===== src/rtl/zio_cycle_if.sv =====
// Z80 I/O bus bundle: raw strobes/address/data from the CPU side and the
// classified cycle strobes and latched fields handed to the port decoders.
interface zio_cycle_if;
  logic        iorq_n;
  logic        m1_n;
  logic        rd_n;
  logic        wr_n;
  logic [15:0] a;
  logic [7:0]  d;
  logic        iorq;
  logic        rd;
  logic [15:0] io_addr;
  logic [7:0]  io_wdata;
  logic        io_rd_begin;
  logic        io_rd_end;
  logic        io_wr_begin;
  logic        io_wr_end;
  logic        int_ack;
  logic        busy;

  modport master (
    output iorq_n, m1_n, rd_n, wr_n, a, d,
    input  iorq, rd, io_addr, io_wdata, io_rd_begin, io_rd_end,
    input  io_wr_begin, io_wr_end, int_ack, busy
  );

  modport slave (
    input  iorq_n, m1_n, rd_n, wr_n, a, d,
    output iorq, rd, io_addr, io_wdata, io_rd_begin, io_rd_end,
    output io_wr_begin, io_wr_end, int_ack, busy
  );
endinterface


===== src/rtl/zio_cycle.sv =====
// Z80 I/O cycle front-end: synchronises and filters bus strobes into fclk,
// classifies read/write/INTA cycles and latches address and write data.
module zio_cycle #(
  parameter int unsigned SYNC_STAGES = 2,
  parameter int unsigned FILT        = 2
) (
  input logic        fclk,
  input logic        rst_n,
  zio_cycle_if.slave bus
);

  typedef enum logic [2:0] {StIdle, StRd, StWr, StAck, StGap} state_e;

  localparam int unsigned NumStb = 4;
  localparam logic [2:0]  CntMax = 3'(FILT - 1);

  // Strobe index: 0 iorq, 1 m1, 2 rd, 3 wr; all carried active-high internally.
  logic [NumStb-1:0]      raw;
  logic [SYNC_STAGES-1:0] sync_q [NumStb];
  logic [2:0]             cnt_q  [NumStb];
  logic [2:0]             cnt_d  [NumStb];
  logic [NumStb-1:0]      lvl_q, lvl_d;
  logic                   iorq_f, m1_f, rd_f, wr_f;

  state_e      state_q;
  logic        iorq_q, rd_q, busy_q;
  logic        rd_begin_q, rd_end_q, wr_begin_q, wr_end_q, int_ack_q;
  logic [15:0] addr_q;
  logic [7:0]  wdata_q;

  assign raw = ~{bus.wr_n, bus.rd_n, bus.m1_n, bus.iorq_n};

  always_comb begin
    for (int i = 0; i < NumStb; i++) begin
      lvl_d[i] = lvl_q[i];
      cnt_d[i] = '0;
      if (sync_q[i][SYNC_STAGES-1] != lvl_q[i]) begin
        if (cnt_q[i] == CntMax) begin
          lvl_d[i] = ~lvl_q[i];
        end else begin
          cnt_d[i] = cnt_q[i] + 3'd1;
        end
      end
    end
  end

  // Level outputs take the filter next-state so raw-to-output latency is SYNC_STAGES+FILT.
  always_ff @(posedge fclk or negedge rst_n) begin
    if (!rst_n) begin
      for (int i = 0; i < NumStb; i++) begin
        sync_q[i] <= '0;
        cnt_q[i]  <= '0;
      end
      lvl_q  <= '0;
      iorq_q <= 1'b0;
      rd_q   <= 1'b0;
    end else begin
      for (int i = 0; i < NumStb; i++) begin
        sync_q[i] <= {sync_q[i][SYNC_STAGES-2:0], raw[i]};
        cnt_q[i]  <= cnt_d[i];
      end
      lvl_q  <= lvl_d;
      iorq_q <= lvl_d[0] & ~lvl_d[1];
      rd_q   <= lvl_d[2];
    end
  end

  assign iorq_f = lvl_q[0];
  assign m1_f   = lvl_q[1];
  assign rd_f   = lvl_q[2];
  assign wr_f   = lvl_q[3];

  always_ff @(posedge fclk or negedge rst_n) begin
    if (!rst_n) begin
      state_q    <= StIdle;
      busy_q     <= 1'b0;
      rd_begin_q <= 1'b0;
      rd_end_q   <= 1'b0;
      wr_begin_q <= 1'b0;
      wr_end_q   <= 1'b0;
      int_ack_q  <= 1'b0;
      addr_q     <= '0;
      wdata_q    <= '0;
    end else begin
      rd_begin_q <= 1'b0;
      rd_end_q   <= 1'b0;
      wr_begin_q <= 1'b0;
      wr_end_q   <= 1'b0;
      int_ack_q  <= 1'b0;
      case (state_q)
        StIdle: begin
          // INTA wins; rd and wr together is illegal and simply waits.
          if (iorq_f && m1_f) begin
            state_q   <= StAck;
            busy_q    <= 1'b1;
            int_ack_q <= 1'b1;
            addr_q    <= bus.a;
          end else if (iorq_f && rd_f && !wr_f) begin
            state_q    <= StRd;
            busy_q     <= 1'b1;
            rd_begin_q <= 1'b1;
            addr_q     <= bus.a;
          end else if (iorq_f && wr_f && !rd_f) begin
            state_q    <= StWr;
            busy_q     <= 1'b1;
            wr_begin_q <= 1'b1;
            addr_q     <= bus.a;
            wdata_q    <= bus.d;
          end
        end
        StRd: begin
          if (!iorq_f || !rd_f) begin
            state_q  <= StGap;
            rd_end_q <= 1'b1;
          end
        end
        StWr: begin
          if (!iorq_f || !wr_f) begin
            state_q  <= StGap;
            wr_end_q <= 1'b1;
          end
        end
        StAck: begin
          if (!iorq_f) begin
            state_q <= StGap;
          end
        end
        StGap: begin
          // Hold off re-arming until the whole Z80 cycle has ended.
          if (!iorq_f && !rd_f && !wr_f) begin
            state_q <= StIdle;
            busy_q  <= 1'b0;
          end
        end
        default: begin
          state_q <= StIdle;
          busy_q  <= 1'b0;
        end
      endcase
    end
  end

  assign bus.iorq        = iorq_q;
  assign bus.rd          = rd_q;
  assign bus.io_addr     = addr_q;
  assign bus.io_wdata    = wdata_q;
  assign bus.io_rd_begin = rd_begin_q;
  assign bus.io_rd_end   = rd_end_q;
  assign bus.io_wr_begin = wr_begin_q;
  assign bus.io_wr_end   = wr_end_q;
  assign bus.int_ack     = int_ack_q;
  assign bus.busy        = busy_q;

endmodule


===== src/flat_wrapper.sv =====
// flat-port wrapper written by rule: the top's interface ports become plain ports
module zio_cycle_flat 
#(
  parameter int unsigned SYNC_STAGES = 2,
  parameter int unsigned FILT        = 2
)
  (fclk, rst_n, bus_iorq_n, bus_m1_n, bus_rd_n, bus_wr_n, bus_a, bus_d, bus_iorq, bus_rd, bus_io_addr, bus_io_wdata, bus_io_rd_begin, bus_io_rd_end, bus_io_wr_begin, bus_io_wr_end, bus_int_ack, bus_busy);
  zio_cycle_if bus_i ();
  input logic fclk;
  input logic rst_n;
  input wire logic [$bits(bus_i.iorq_n)-1:0] bus_iorq_n;
  input wire logic [$bits(bus_i.m1_n)-1:0] bus_m1_n;
  input wire logic [$bits(bus_i.rd_n)-1:0] bus_rd_n;
  input wire logic [$bits(bus_i.wr_n)-1:0] bus_wr_n;
  input wire logic [$bits(bus_i.a)-1:0] bus_a;
  input wire logic [$bits(bus_i.d)-1:0] bus_d;
  output wire logic [$bits(bus_i.iorq)-1:0] bus_iorq;
  output wire logic [$bits(bus_i.rd)-1:0] bus_rd;
  output wire logic [$bits(bus_i.io_addr)-1:0] bus_io_addr;
  output wire logic [$bits(bus_i.io_wdata)-1:0] bus_io_wdata;
  output wire logic [$bits(bus_i.io_rd_begin)-1:0] bus_io_rd_begin;
  output wire logic [$bits(bus_i.io_rd_end)-1:0] bus_io_rd_end;
  output wire logic [$bits(bus_i.io_wr_begin)-1:0] bus_io_wr_begin;
  output wire logic [$bits(bus_i.io_wr_end)-1:0] bus_io_wr_end;
  output wire logic [$bits(bus_i.int_ack)-1:0] bus_int_ack;
  output wire logic [$bits(bus_i.busy)-1:0] bus_busy;
  assign bus_i.iorq_n = bus_iorq_n;
  assign bus_i.m1_n = bus_m1_n;
  assign bus_i.rd_n = bus_rd_n;
  assign bus_i.wr_n = bus_wr_n;
  assign bus_i.a = bus_a;
  assign bus_i.d = bus_d;
  assign bus_iorq = bus_i.iorq;
  assign bus_rd = bus_i.rd;
  assign bus_io_addr = bus_i.io_addr;
  assign bus_io_wdata = bus_i.io_wdata;
  assign bus_io_rd_begin = bus_i.io_rd_begin;
  assign bus_io_rd_end = bus_i.io_rd_end;
  assign bus_io_wr_begin = bus_i.io_wr_begin;
  assign bus_io_wr_end = bus_i.io_wr_end;
  assign bus_int_ack = bus_i.int_ack;
  assign bus_busy = bus_i.busy;
  zio_cycle #(.SYNC_STAGES(SYNC_STAGES), .FILT(FILT)) u_core (.fclk(fclk), .rst_n(rst_n), .bus(bus_i));
endmodule

===== config.mk =====
export PLATFORM = ihp-sg13g2
export DESIGN_NAME = zio_cycle_flat
export DESIGN_NICKNAME = d
export VERILOG_FILES = /design/src/rtl/zio_cycle_if.sv /design/src/rtl/zio_cycle.sv /design/src/flat_wrapper.sv
export SDC_FILE = /design/constraint.sdc
export NUM_CORES = 1
export LEC_CHECK = 0
export BUFFER_PORTS_ARGS = -buffer_cell sg13g2_buf_2
export CAP_MARGIN = 40
export CORE_MARGIN = 24
export CORE_UTILIZATION = 56
export CTS_CLUSTER_DIAMETER = 30
export DETAILED_ROUTE_END_ITERATION = 12
export PLACE_DENSITY = 0.86
export SLEW_MARGIN = 20
export SYNTH_ARGS = -nofsm -noshare
export SYNTH_HDL_FRONTEND = slang
export SYNTH_SLANG_ARGS = --single-unit
export TNS_END_PERCENT = 100

===== constraint.sdc =====
create_clock -name fclk -period 2.3 [get_ports fclk]
set_input_delay 0.345 -clock fclk [delete_from_list [all_inputs] [get_ports fclk]]
set_output_delay 0.345 -clock fclk [all_outputs]
set_load 0.05 [all_outputs]

Word level (Yosys, flattened, before mapping)
Cells that the tools add are included.
{"block": "op_classes", "eq_ne": 17, "bitwise_logic": 10, "addsub": 4, "n_mux": 43, "n_reduce_logical": 20}
{"op": "16-bit 2-to-1 mux", "count": 3}
{"op": "3-bit 2-to-1 mux", "count": 15}
{"op": "1-bit 2-to-1 mux", "count": 23}
{"op": "3-bit by 1-bit equality test with 1-bit output, second input constant", "count": 5}
{"op": "3-bit case mux with 5 select lines", "count": 1}
{"op": "3-bit by 1-bit adder with 3-bit output, second input constant", "count": 4}
{"op": "1-bit NOT", "count": 8}
{"op": "1-bit logical AND", "count": 7}
{"op": "3-bit by 2-bit equality test with 1-bit output, second input constant", "count": 2}
{"op": "2-bit by 1-bit != test with 1-bit output, second input constant", "count": 3}
{"op": "5-bit AND reduction", "count": 1}
{"op": "1-bit != test", "count": 4}
{"op": "4-bit by 1-bit != test with 1-bit output, second input constant", "count": 1}
{"op": "4-bit NOT", "count": 1}
{"op": "2-bit AND reduction", "count": 2}
{"op": "4-bit AND reduction", "count": 1}
{"op": "3-bit equality test, second input constant", "count": 1}
{"op": "1-bit zero test", "count": 3}
{"op": "3-bit zero test", "count": 1}
{"op": "1-bit case mux with 3 select lines", "count": 1}
{"op": "3-bit AND reduction", "count": 1}
{"op": "3-bit nonzero test", "count": 1}
{"op": "3-bit OR reduction", "count": 1}
{"op": "1-bit logical OR", "count": 2}
{"op": "other kinds (2)", "count": 2}
{"block": "word_totals", "register_bits": 59, "elab_cells": 115, "input_bits": 30}

Depth between registers and ports, before layout
Gate-level depths: netlist (run 1).
{"block": "logic_depth", "ltp_word": 6, "mapped_depth": 5, "ltp_nobuf": 4}

Worst setup path after synthesis (run 1)
OpenSTA, ideal clock, no wires.
{"block": "synth_timing", "path_kind": "flip-flop to flip-flop", "from": "register u_core.bus.rd (netlist name)", "to": "register u_core.addr_q[10] (netlist: u_core.bus.io_addr[10])", "arrival_ps": 994, "path_stages_with_launch": 5, "required_time_ps": 2177, "synth_period_minus_slack_ps": 1117, "path_slack_ps": 1183, "path_buffers": 1, "cell_sequence": "dfrbpq_1 xnor2_1 a21oi_2 buf_8 mux2_1"}
{"element": "end signal, assigned", "line": "zio_cycle.sv:97", "rtl": "addr_q <= bus.a;"}
{"element": "end signal, assigned", "line": "zio_cycle.sv:102", "rtl": "addr_q <= bus.a;"}
{"element": "end signal, assigned", "line": "zio_cycle.sv:107", "rtl": "addr_q <= bus.a;"}
{"element": "end, declared", "line": "zio_cycle.sv:28", "rtl": "logic [15:0] addr_q;"}

Worst setup path after layout (run 1)
{"block": "layout_timing", "from": "register u_core.state_q[2]", "to": "register u_core.wdata_q[1] (netlist: u_core.bus.io_wdata[1])"}
{"block": "layout_via", "elab_chain_cells": 2}
{"element": "start, declared", "line": "zio_cycle.sv:25", "rtl": "state_e state_q;"}
{"element": "start signal, assigned", "line": "zio_cycle.sv:75", "rtl": "state_q <= StIdle;"}
{"element": "start signal, assigned", "line": "zio_cycle.sv:94", "rtl": "state_q <= StAck;"}
{"element": "start signal, assigned", "line": "zio_cycle.sv:99", "rtl": "state_q <= StRd;"}
{"element": "3-bit zero test", "line": "zio_cycle.sv:90", "rtl": "case (state_q)"}
{"element": "4-bit AND reduction (no source line)"}
{"element": "end signal, assigned", "line": "zio_cycle.sv:108", "rtl": "wdata_q <= bus.d;"}
{"element": "end, declared", "line": "zio_cycle.sv:29", "rtl": "logic [7:0] wdata_q;"}
Every way passes these cells.
A chain may end at the register's enable or synchronous reset.

==> key figures, run 1 <==
Finish
  – Fraction of layout cells with a size suffix above 1: between 30% and 40%
  – Finished Core Util: between 70 and 80%
  – Register area: ~2800 um2
  – Antenna Cells: 0
  – Layout area overhead: 24.5%
  – Multi-input gate area: between 1000 and 1500 um2
  – Fill cells: ~280
  – Nets@finish: around 290

Run status
  – Status: complete, but fails checks
  – Failing checks: max-fanout violations

Synthesis
  – Top-count cell post-synth: dfrbpq_1
  – Syn_nets: a little under 200
  – Main synth FF type: dfrbpq_1
  – Post-Synthesis Cells: 167
  – Top-area cell type share of the netlist area: between 60% and 70%
  – Syn Area/Cell: approximately 25 um2
  – #FFs+latches synth: 58
  – Top cells by area, synth: dfrbpq_1 (69%), mux2_1 (9.2%), mux2_2 (3.4%), nand3b_1 (2.2%), nor2_1 (2.1%)
  – Post-synth top area cell: dfrbpq_1
  – Top post-synthesis cells by count: dfrbpq_1 (58), mux2_1 (21), inv_1 (13)
  – Unique masters post-synth: 23
  – Synth Warn #: 1
  – Post-Syn Area: about 4100 um2
  – Part of the Yosys area used for sequential elements: 68.8%

Clocking
  – CTS resizes: 0
  – CTS tree: done
  – # hold bufs at CTS: 0
  – Clock latency on the worst-skew pair: roughly 0.33 ns
  – Clock Pin Slew Worst Setup and Hold Paths: 0.03 ns
  – H-tree levels: 4
  – Clock tree root driver cell: buf_4
  – Bufs on Longest Clock Path: 2
  – Post-CTS setup buffers: 0
  – Clock sink total: 58
  – Number of CTS-inserted buffers: 17

Setup path
  – Max FO, Critical Path: 8
  – Crit path required time: around 2.5 ns
  – Most used cell, CP: nand2b_2
  – CP max stage delay: about 0.26 ns
  – Capturing point of the worst reg2reg path: u_core.bus.io_wdata[1]
  – Reg2Reg Setup Slack: 1.02 ns
  – Setup CP Type: register to register
  – CP Cell Sequence: nand2b_2, nand2b_2, nor4_1, buf_1, mux2_1
  – CP Data Arrival Time: ~1.5 ns
  – CP bufs+invs: 1
  – CP endpoint: u_core.bus.io_wdata[1]
  – Critical path depth: 5
  – Worst Setup SP: u_core.state_q[2]
  – Reg2Reg Depth: 5
  – Crit-path leading delay family: simple AND/OR/NAND/NOR gates
  – RR Startpoint: u_core.state_q[2]
  – Slowest CP cell: buf_1
  – CP startpoint kind: register
  – Setup crit end kind: register

Power
  – Design Power: 3.95 mW
  – PD cells: 767 nW/um2
  – Lkg Pwr: approximately 160 nW
  – Peak VDD IR: approximately 4500 uV

GRT
  – First-pass GRT wire length: ~11 mm
  – Antenna violations before repair: 0
  – Largest net degree at the start of global routing: 17
  – Gr usage total: under 10%
  – Remaining Overflow, GRT: 0
  – Vias in the first global route: approximately 1600

STA
  – Worst-margin pin slew: about 0.24 ns
  – Final Cycle Share: between 50% and 60%
  – Hold WS: about 0.12 ns
  – Endpoints failing hold: 0
  – Fmax: a little under 0.8 GHz
  – Max-fanout violation count: 1
  – Layout Skew: around 0.0042 ns
  – RSZ-0062 raised after global routing: no
  – Min cycle time layout: about 1.3 ns
  – Setup TNS: 0 ns
  – Final setup fails: 0
  – Final Max Tran Viols: 0
  – Relative slew slack: between 90% and 100%

Drt
  – WL Metal4: 72 um
  – DRT Pass-1 Iters: 4
  – Metal2 WL: approximately 3.9 mm
  – First DRT Iteration DRCs: 82
  – Antenna-violating nets left: 0
  – Total Wirelength: approximately 7 mm
  – Total number of vias: 1451
  – Routed length on Metal3: just over 3 mm
  – Uppermost layer routed: Metal5
  – WL per Instance: roughly 27 um
  – Drc violations: 0
  – DR vias/cell: between 5 and 6

Die
  – Tap Count: 0
  – IO Pins: 62
  – Die Y: 134 um
  – Initial core utilization: about three fifths
  – Std cell rows: 22
  – Core Area: about 7000 um2
  – Overall die area: 17900 um2
  – Die width: around 130 um

Hold path
  – Worst hold stages: 2
  – Hold_sp: bus_m1_n
  – HP Class: input port to register

Place
  – GP Congestion: between 0.5 and 0.6
  – Dpl hpwl: about 5.5 mm
  – Port Buffers: 61

Run
  – Max Cap Viol: 0
[cell type report]
| cell class | count | area share, % |
|---|---|---|
| clock buffer | 17 | 7.62 |
| clock inverter | 6 | 0.635 |
| inverter | 13 | 1.38 |
| multi-input combinational | 93 | 22.8 |
| sequential | 58 | 55.3 |
| timing repair buffer | 72 | 12.3 |
[cells by family (layout without fill, tap and decap cells)]
family / after synthesis / in the layout / share of synthesized area [%]
simple gates: 44 / 44 / 9.84
buf+inv: 16 / 108 / 2.85
compound gates: 12 / 12 / 2.77
flops: 58 / 58 / 68.8
mux: 28 / 28 / 12.6
xor+xnor: 9 / 9 / 3.16
[worst min-delay path by stage]
stage / to / slack (ns)
4_1_cts: u_core.sync_q[4] / 0.10
2_1_floorplan: u_core.sync_q[1] / 0.18
6_report: u_core.sync_q[4] / 0.12
3_5_place_dp: u_core.sync_q[5] / 0.19
3_3_place_gp: u_core.sync_q[5] / 0.18
5_1_grt: u_core.sync_q[4] / 0.09
[cells in the final DEF, fill, tap and decap left out]
master    netlist  routed
buf_2           1      61
dfrbpq_1       58      58
mux2_1         21      21
inv_1          13      19
buf_8           1      16
nor2_1         12      12
buf_1           0      11
nand2_1         8       8
nand3b_1        7       7
a21oi_1         7       7
mux2_2          7       7
xnor2_1         5       5
nor3_1          5       5
o21ai_1         4       4
xor2_1          4       4
nor4_1          3       3
nand3_1         3       3
nand2b_2        2       2
nor2_2          1       1
nor2b_1         1       1
and2_1          1       1
a21oi_2         1       1
nand2b_1        1       1
buf_4           1       1
[power breakdown]
part	switching, mW	internal [mW]
logic	0.700	0.458
clock network	0.280	0.530
registers	0.150	1.83
[registers in the layout, summed over array words and instances, names as in the netlist]
signal,cells
u_core.cnt_q,12
u_core.bus.busy,1
u_core.bus.int_ack,1
u_core.bus.io_wdata,8
u_core.bus.io_wr_end,1
u_core.bus.io_addr,16
u_core.bus.io_wr_begin,1
u_core.bus.iorq,1
u_core.bus.rd,1
u_core.state_q,3
u_core.lvl_q,3
u_core.bus.io_rd_end,1
u_core.bus.io_rd_begin,1
u_core.sync_q,8
[per-layer routing]
metal	up-vias	global-route usage, %
Metal1	794	-
Metal2	640	14.0
Metal3	15	9.37
Metal4	2	0
Metal5	-	0
[stage by stage]
step | instances | setup slack, ns | area [um2]
2_1_floorplan | 167 | 1.18 | 4130
3_3_place_gp | 236 | 1.09 | 4720
3_5_place_dp | 236 | 1.04 | 4720
4_1_cts | 259 | 1.01 | 5140
5_1_grt | 259 | 0.934 | 5140
6_report | 259 | 1.02 | 5140
Note: power is estimated with default switching activity, not from simulation.
==> run 2: changes to the inputs <==
- CORE_UTILIZATION: 56 -> 47
- PLACE_DENSITY: 0.86 -> 0.77
- clock period: 2.3 -> 1.1 ns (I/O delays scaled with it)
==> run 2 against run 1 <==
Compared with the run above: register-to-register slack got worse by 0.94 ns; highest routed layer is now Metal4; total power rose by 110%; the run still ends with max-fanout violations unresolved; critical path depth rose by 1; sequential share of layout area fell by 2.0 points; largest power group unchanged; cell count rose by 5.0%; die area rose by 12%; hold slack got worse by 0.094 ns; flip-flop and latch count did not move.
==> key figures, run 2 (synthesis results as in run 1) <==
Setup path
  – Critical path depth: 6 (was 5)
  – Setup CP Type: register to register (unchanged)
  – CP Data Arrival Time: 1.22 ns (was 1.48 ns)
  – Setup crit end kind: register (unchanged)
  – CP startpoint kind: register (unchanged)
  – Crit path required time: 1.31 ns (was 2.50 ns)
  – CP Cell Sequence: nand2b_2, nand2b_2, nor4_1, buf_2, buf_8, mux2_1 (was nand2b_2, nand2b_2, nor4_1, buf_1, mux2_1)
  – CP max stage delay: 0.17 ns (was 0.26 ns)
  – Slowest CP cell: dfrbpq_1 (was buf_1)
  – RR Startpoint: u_core.state_q[2] (unchanged)
  – Capturing point of the worst reg2reg path: u_core.bus.io_wdata[5] (was u_core.bus.io_wdata[1])
  – Crit-path leading delay family: simple AND/OR/NAND/NOR gates (unchanged)
  – CP bufs+invs: 2 (was 1)
  – Reg2Reg Setup Slack: 0.09 ns (was 1.02 ns)
  – Max FO, Critical Path: 8 (unchanged)
  – Reg2Reg Depth: 6 (was 5)
  – Most used cell, CP: nand2b_2 (unchanged)

Hold path
  – Hold Path Sink: u_core.bus.io_wdata[1] (was u_core.sync_q[4])
  – HP Class: input port to register (unchanged)
  – Worst hold stages: 2 (unchanged)
  – Hold_sp: bus_d[1] (was bus_m1_n)

Place
  – Dpl cell area: 4850 um2 (was 4720 um2)
  – Dpl hpwl: 5.35 mm (was 5.54 mm)
  – GP Congestion: 0.592 (was 0.554)
  – Port Buffers: 61 (unchanged)

STA
  – Layout Skew: 0.00343 ns (was 0.00418 ns)
  – Final Cycle Share: 92.1% (was 55.5%)
  – Min cycle time layout: 1.01 ns (was 1.28 ns)
  – Setup TNS: 0 ns (unchanged)
  – Worst-margin pin slew: 0.226 ns (was 0.241 ns)
  – Final Max Tran Viols: 0 (unchanged)
  – Max-fanout violation count: 1 (unchanged)
  – Relative slew slack: 91.0% (was 90.4%)
  – RSZ-0062 raised after global routing: no (unchanged)
  – Final setup fails: 0 (unchanged)
  – Endpoints failing hold: 0 (unchanged)
  – Fmax: 0.988 GHz (was 0.783 GHz)

GRT
  – Largest net degree at the start of global routing: 17 (unchanged)
  – Vias in the first global route: 1628 (was 1619)
  – Antenna violations before repair: 0 (unchanged)
  – Gr usage total: 4.94% (was 5.70%)
  – Remaining Overflow, GRT: 0 (unchanged)
  – First-pass GRT wire length: 10.6 mm (was 10.7 mm)

Drt
  – First DRT Iteration DRCs: 75 (was 82)
  – DR vias/cell: 5.52 (was 5.60)
  – WL per Instance: 25.5 um (was 27.3 um)
  – Antenna-violating nets left: 0 (unchanged)
  – Total Wirelength: 6.94 mm (was 7.06 mm)
  – Total number of vias: 1502 (was 1451)
  – DRT Pass-1 Iters: 4 (unchanged)
  – Drc violations: 0 (unchanged)

Finish
  – Commonest non-fill, non-tap cell in the layout: buf_2 (unchanged)
  – Largest register FFs: 16 (unchanged)
  – Antenna Cells: 0 (unchanged)
  – Cell area after layout: 5340 um2 (was 5140 um2)
  – Nets@finish: 298 (was 285)
  – Most frequent cells in the layout: buf_2 (65), dfrbpq_1 (57), mux2_1 (21) (was buf_2 (61), dfrbpq_1 (58), mux2_1 (21))
  – Layout area overhead: 29.2% (was 24.5%)
  – Fraction of layout cells with a size suffix above 1: 36.0% (was 34.4%)

Clocking
  – Clock latency on the worst-skew pair: 0.33 ns (about the same)
  – Clock sink total: 58 (unchanged)
  – H-tree levels: 4 (unchanged)
  – CTS tree: done (unchanged)
  – Clock tree root driver cell: buf_4 (unchanged)
  – Number of CTS-inserted buffers: 17 (unchanged)
  – Bufs on Longest Clock Path: 2 (unchanged)
  – Clock Pin Slew Worst Setup and Hold Paths: 0.03 ns (about the same)

Die
  – IO Pins: 62 (unchanged)
  – Initial core utilization: 48.7% (was 58.1%)
  – Die width: 142 um (was 134 um)
  – Tap Count: 0 (unchanged)
  – Core Area: 8490 um2 (was 7110 um2)
  – Overall die area: 20100 um2 (was 17900 um2)
  – Std cell rows: 24 (was 22)
  – Die Y: 142 um (was 134 um)

Power
  – PD cells: 1570 nW/um2 (was 767 nW/um2)
  – Design Power: 8.36 mW (was 3.95 mW)
  – Peak VDD IR: 11600 uV (was 4460 uV)
  – Lkg Pwr: 239 nW (was 165 nW)

Run status
  – Failing checks: max-fanout violations (unchanged)
  – Status: complete, but fails checks (unchanged)

Run
  – Max Cap Viol: 0 (unchanged)
run 2: cell count changes in the layout (fill, tap and decap cells not counted), sizes merged:
cell / previous run / this run
dlygate4sd3: 0 / 4
buf: 89 / 98
run 2: per-stage QoR:
stage	setup slack, ns	instances	hold slack (ns)	utilization [%]
after floorplan	0.0632	167	0.184	-
after global placement	0.0911	245	0.185	57.1
after detailed placement	0.0670	245	0.185	57.1
after CTS	0.0562	272	0.0186	62.8
after global routing	0.0137	272	0.000713	62.9
final	0.0874	272	0.0267	62.9
run 2: repair_timing:
item | in CTS | in global routing
gates resized for setup | 0 | 1
setup buffers | 0 | 0
hold buffers | 4 | 0
endpoints found under the hold margin | 4 | 0
setup endpoints to repair | 0 | 5
run 2: final cells by class:
| class | count | area, um2 |
|---|---|---|
| Fill cell | 410 | 3150 |
| Clock buffer | 17 | 392 |
| Sequential cell | 58 | 2840 |
| Multi-Input combinational cell | 93 | 1170 |
| Timing Repair Buffer | 85 | 827 |
| Inverter | 13 | 70.8 |
| Clock inverter | 6 | 32.7 |
run 2: worst max-delay path by stage:
stage               slack [ns]               from                      to
global route              0.01  u_core.state_q[2]  u_core.bus.io_wdata[0]
CTS                       0.06  u_core.state_q[2]  u_core.bus.io_wdata[5]
finish                    0.09  u_core.state_q[2]  u_core.bus.io_wdata[5]
global placement          0.09  u_core.state_q[2]  u_core.bus.io_wdata[0]
detailed placement        0.07  u_core.state_q[2]  u_core.bus.io_wdata[0]
floorplan                 0.06  u_core.state_q[2]  u_core.bus.io_addr[10]
run 2: worst register-to-register path, stage by stage, from the launching register on:
cell and delay, ns:
dfrbpq_1 0.17, nand2b_2 0.11, nand2b_2 0.13, nor4_1 0.12, buf_2 0.13, buf_8 0.09
mux2_1 0.15
run 2: layer usage:
metal	track usage, %	wire length, um
Metal2	10.8	3200
Metal3	9.11	3680
Metal4	0	67
Metal5	0	0
run 2: power by group:
group	internal [mW]	switching [mW]	total, mW
sequential	3.83	0.268	4.09
clock	1.11	0.586	1.69
combinational	1.06	1.52	2.58
total	5.99	2.37	8.36
==> run 3: changes to the inputs <==
- ABC_AREA: unset -> 1
- CORE_UTILIZATION: 47 -> 48
- CTS_CLUSTER_SIZE: unset -> 7
==> run 3 against run 2 <==
Compared with the run above: the flow still finishes with violations (max-fanout violations); via count is 21% higher; largest power group unchanged; cell count grew 29%; synthesized area increased by 8.2%; critical endpoint is now u_core.bus.io_addr[9]; clock skew increased by 0.0013 ns.
==> key figures, run 3 <==
Run status
  – Status: complete, but fails checks (unchanged)
  – Failing checks: max-fanout violations (unchanged)

STA
  – Final Max Tran Viols: 0 (unchanged)
  – RSZ-0062 raised after global routing: yes (was no)
  – Hold WS: 0.0157 ns (was 0.0267 ns)
  – Relative slew slack: 92.5% (was 91.0%)
  – Final Cycle Share: 92.4% (was 92.1%)
  – Final setup fails: 0 (unchanged)
  – Worst-margin pin slew: 0.187 ns (was 0.226 ns)
  – Final WS setup: 0.0839 ns (was 0.0874 ns)
  – Min cycle time layout: 1.02 ns (was 1.01 ns)
  – Max-fanout violation count: 1 (unchanged)
  – Endpoints failing hold: 0 (unchanged)
  – Fmax: 0.984 GHz (was 0.988 GHz)
  – Layout Skew: 0.00470 ns (was 0.00343 ns)

Drt
  – Total Wirelength: 7.81 mm (was 6.94 mm)
  – Drc violations: 0 (unchanged)
  – DR vias/cell: 5.20 (was 5.52)
  – WL per Instance: 22.3 um (was 25.5 um)
  – DRT Pass-1 Iters: 4 (unchanged)
  – First DRT Iteration DRCs: 92 (was 75)
  – Total number of vias: 1821 (was 1502)
  – Antenna-violating nets left: 0 (unchanged)

GRT
  – Largest net degree at the start of global routing: 17 (unchanged)
  – Vias in the first global route: 1928 (was 1628)
  – Remaining Overflow, GRT: 0 (unchanged)
  – Antenna violations before repair: 0 (unchanged)
  – First-pass GRT wire length: 12.3 mm (was 10.6 mm)
  – Gr usage total: 5.34% (was 4.94%)

Place
  – Dpl ws: 0.0140 ns (was 0.0670 ns)
  – Dpl hpwl: 5.87 mm (was 5.35 mm)
  – Port Buffers: 61 (unchanged)
  – GP Congestion: 0.547 (was 0.592)

Clocking
  – Clock Pin Slew Worst Setup and Hold Paths: 0.03 ns (about the same)
  – H-tree levels: 4 (unchanged)
  – Clock latency on the worst-skew pair: 0.33 ns (about the same)
  – CTS tree: done (unchanged)
  – Bufs on Longest Clock Path: 2 (unchanged)
  – Number of CTS-inserted buffers: 17 (unchanged)
  – Clock sink total: 58 (unchanged)
  – Clock tree root driver cell: buf_4 (unchanged)

Synthesis
  – Syn_nets: 260 (was 197)
  – #FFs+latches synth: 58 (unchanged)
  – Top cells by area, synth: dfrbpq_1 (64%), inv_1 (4.5%), mux2_1 (4.1%), o21ai_1 (3.4%), nand2_2 (3.4%) (was dfrbpq_1 (69%), mux2_1 (9.2%), mux2_2 (3.4%), nand3b_1 (2.2%), nor2_1 (2.1%))
  – Post-Synthesis Cells: 230 (was 167)
  – Top-area cell type share of the netlist area: 63.6% (was 68.8%)
  – Top-count cell post-synth: dfrbpq_1 (unchanged)
  – Part of the Yosys area used for sequential elements: 63.6% (was 68.8%)
  – Syn Area/Cell: 19.4 um2 (was 24.7 um2)
  – Top post-synthesis cells by count: dfrbpq_1 (58), inv_1 (37), nand2_1 (20) (was dfrbpq_1 (58), mux2_1 (21), inv_1 (13))
  – Post-synth top area cell: dfrbpq_1 (unchanged)
  – Main synth FF type: dfrbpq_1 (unchanged)
  – Post-Syn Area: 4470 um2 (was 4130 um2)
  – Unique masters post-synth: 20 (was 23)
  – Synth Warn #: 1 (unchanged)

Hold path
  – HP Class: input port to register (unchanged)
  – Worst hold stages: 3 (was 2)

Setup path
  – CP Data Arrival Time: 1.22 ns (about the same)
  – CP bufs+invs: 2 (unchanged)
  – CP startpoint kind: register (unchanged)
  – Critical path depth: 7 (was 6)
  – Crit path required time: 1.30 ns (was 1.31 ns)
  – CP Cell Sequence: inv_1, nand3_1, nor2_2, nand2b_2, buf_2, nand2_2, o21ai_1 (was nand2b_2, nand2b_2, nor4_1, buf_2, buf_8, mux2_1)
  – CP max stage delay: 0.20 ns (was 0.17 ns)
  – Slowest CP cell: dfrbpq_1 (unchanged)
  – Reg2Reg Depth: 7 (was 6)
  – Setup crit end kind: register (unchanged)
  – Max FO, Critical Path: 8 (unchanged)
  – Setup CP Type: register to register (unchanged)
  – Crit-path leading delay family: simple AND/OR/NAND/NOR gates (unchanged)

Die
  – IO Pins: 62 (unchanged)
  – Core Area: 8750 um2 (was 8490 um2)
  – Tap Count: 0 (unchanged)
  – Die width: 145 um (was 142 um)
  – Initial core utilization: 51.1% (was 48.7%)
  – Overall die area: 20900 um2 (was 20100 um2)
  – Std cell rows: 24 (unchanged)
  – Die Y: 145 um (was 142 um)

Finish
  – Most frequent cells in the layout: buf_2 (70), dfrbpq_1 (57), inv_1 (43) (was buf_2 (65), dfrbpq_1 (57), mux2_1 (21))
  – Layout area overhead: 29.6% (was 29.2%)
  – Finished Core Util: 66.2% (was 62.9%)
  – Largest register FFs: 16 (unchanged)
  – Fraction of layout cells with a size suffix above 1: 30.9% (was 36.0%)
  – Antenna Cells: 0 (unchanged)
  – Commonest non-fill, non-tap cell in the layout: buf_2 (unchanged)
  – Nets@finish: 376 (was 298)

Run
  – Max Cap Viol: 0 (unchanged)

Power
  – Lkg Pwr: 232 nW (was 239 nW)
  – PD cells: 1490 nW/um2 (was 1570 nW/um2)
  – Peak VDD IR: 11600 uV (about the same)
[run 3: cell types whose count changed after synthesis, moves of 9 or more]
cell / before / now
inv_1: 13 / 37
mux2_1: 21 / 10
nand2_1: 8 / 20
nand2_2: 0 / 14
nand3_1: 3 / 12
o21ai_1: 4 / 17
[run 3: tightest hold or removal path, delay by kind of cell]
family	cells	cell delay [ns]
compound gates	1	0.05
buf+inv	1	0.06
simple gates	1	0.03
[run 3: timing repair]
| item | CTS | global route |
|---|---|---|
| hold buffers | 18 | 0 |
| hold endpoints to repair | 18 | 0 |
| gates resized for setup | 1 | 4 |
| pin swaps | 0 | 1 |
| setup buffers | 0 | 2 |
| endpoints found under the setup margin | 1 | 21 |
[run 3: routing by layer]
layer	GRT usage [%]	wire [um]
Metal2	13.2	4240
Metal3	8.65	3490
Metal4	0	80
Metal5	0	0
[run 3: path summary, 6_finish.rpt]
path / from / end / slack, ns
max: u_core.bus.rd / u_core.bus.io_addr[9] / 0.08
max reg2reg: u_core.bus.rd / u_core.bus.io_addr[9] / 0.08
min in group asynchronous: rst_n / u_core.bus.io_addr[7] / 0.06
min: bus_a[3] / u_core.bus.io_addr[3] / 0.02
min reg2reg: u_core.sync_q[2] / u_core.sync_q[3] / 0.19
max in group asynchronous: rst_n / u_core.bus.io_wdata[7] / 0.70
[run 3: cell families (layout without fill, tap and decap cells)]
group	count (synthesis)	in the layout	synth area share, %
buf+inv	43	163	8.16
xor+xnor	4	4	1.30
mux	10	10	4.06
simple gates	87	87	17.2
flops	58	58	63.6
compound gates	28	28	5.76
[run 3: cell type report]
type                    instances  area (um2)
clock buffers                  17         392
clock inverters                 6        32.7
fillers                       406        2960
inverters                      37         201
multi-input cells             129        1260
flip-flops and latches         58        2840
repair buffers                103        1060
[run 3: per-stage QoR]
step,power (mW),setup TNS (ns),std cells,cell area (um2)
6_report,8.66,0,350,5790
4_1_cts,8.67,0,348,5770
3_5_place_dp,6.90,0,307,5050
2_1_floorplan,6.36,0,230,4470
3_3_place_gp,6.82,0,307,5050
5_1_grt,9.09,-0.0773,350,5790
[run 3: report_power, final]
| part | internal, mW | switching [mW] | total (mW) |
|---|---|---|---|
| Combinational | 0.973 | 1.83 | 2.80 |
| Clock | 1.11 | 0.599 | 1.71 |
| Sequential | 3.87 | 0.276 | 4.15 |
| Total | 5.96 | 2.70 | 8.66 |
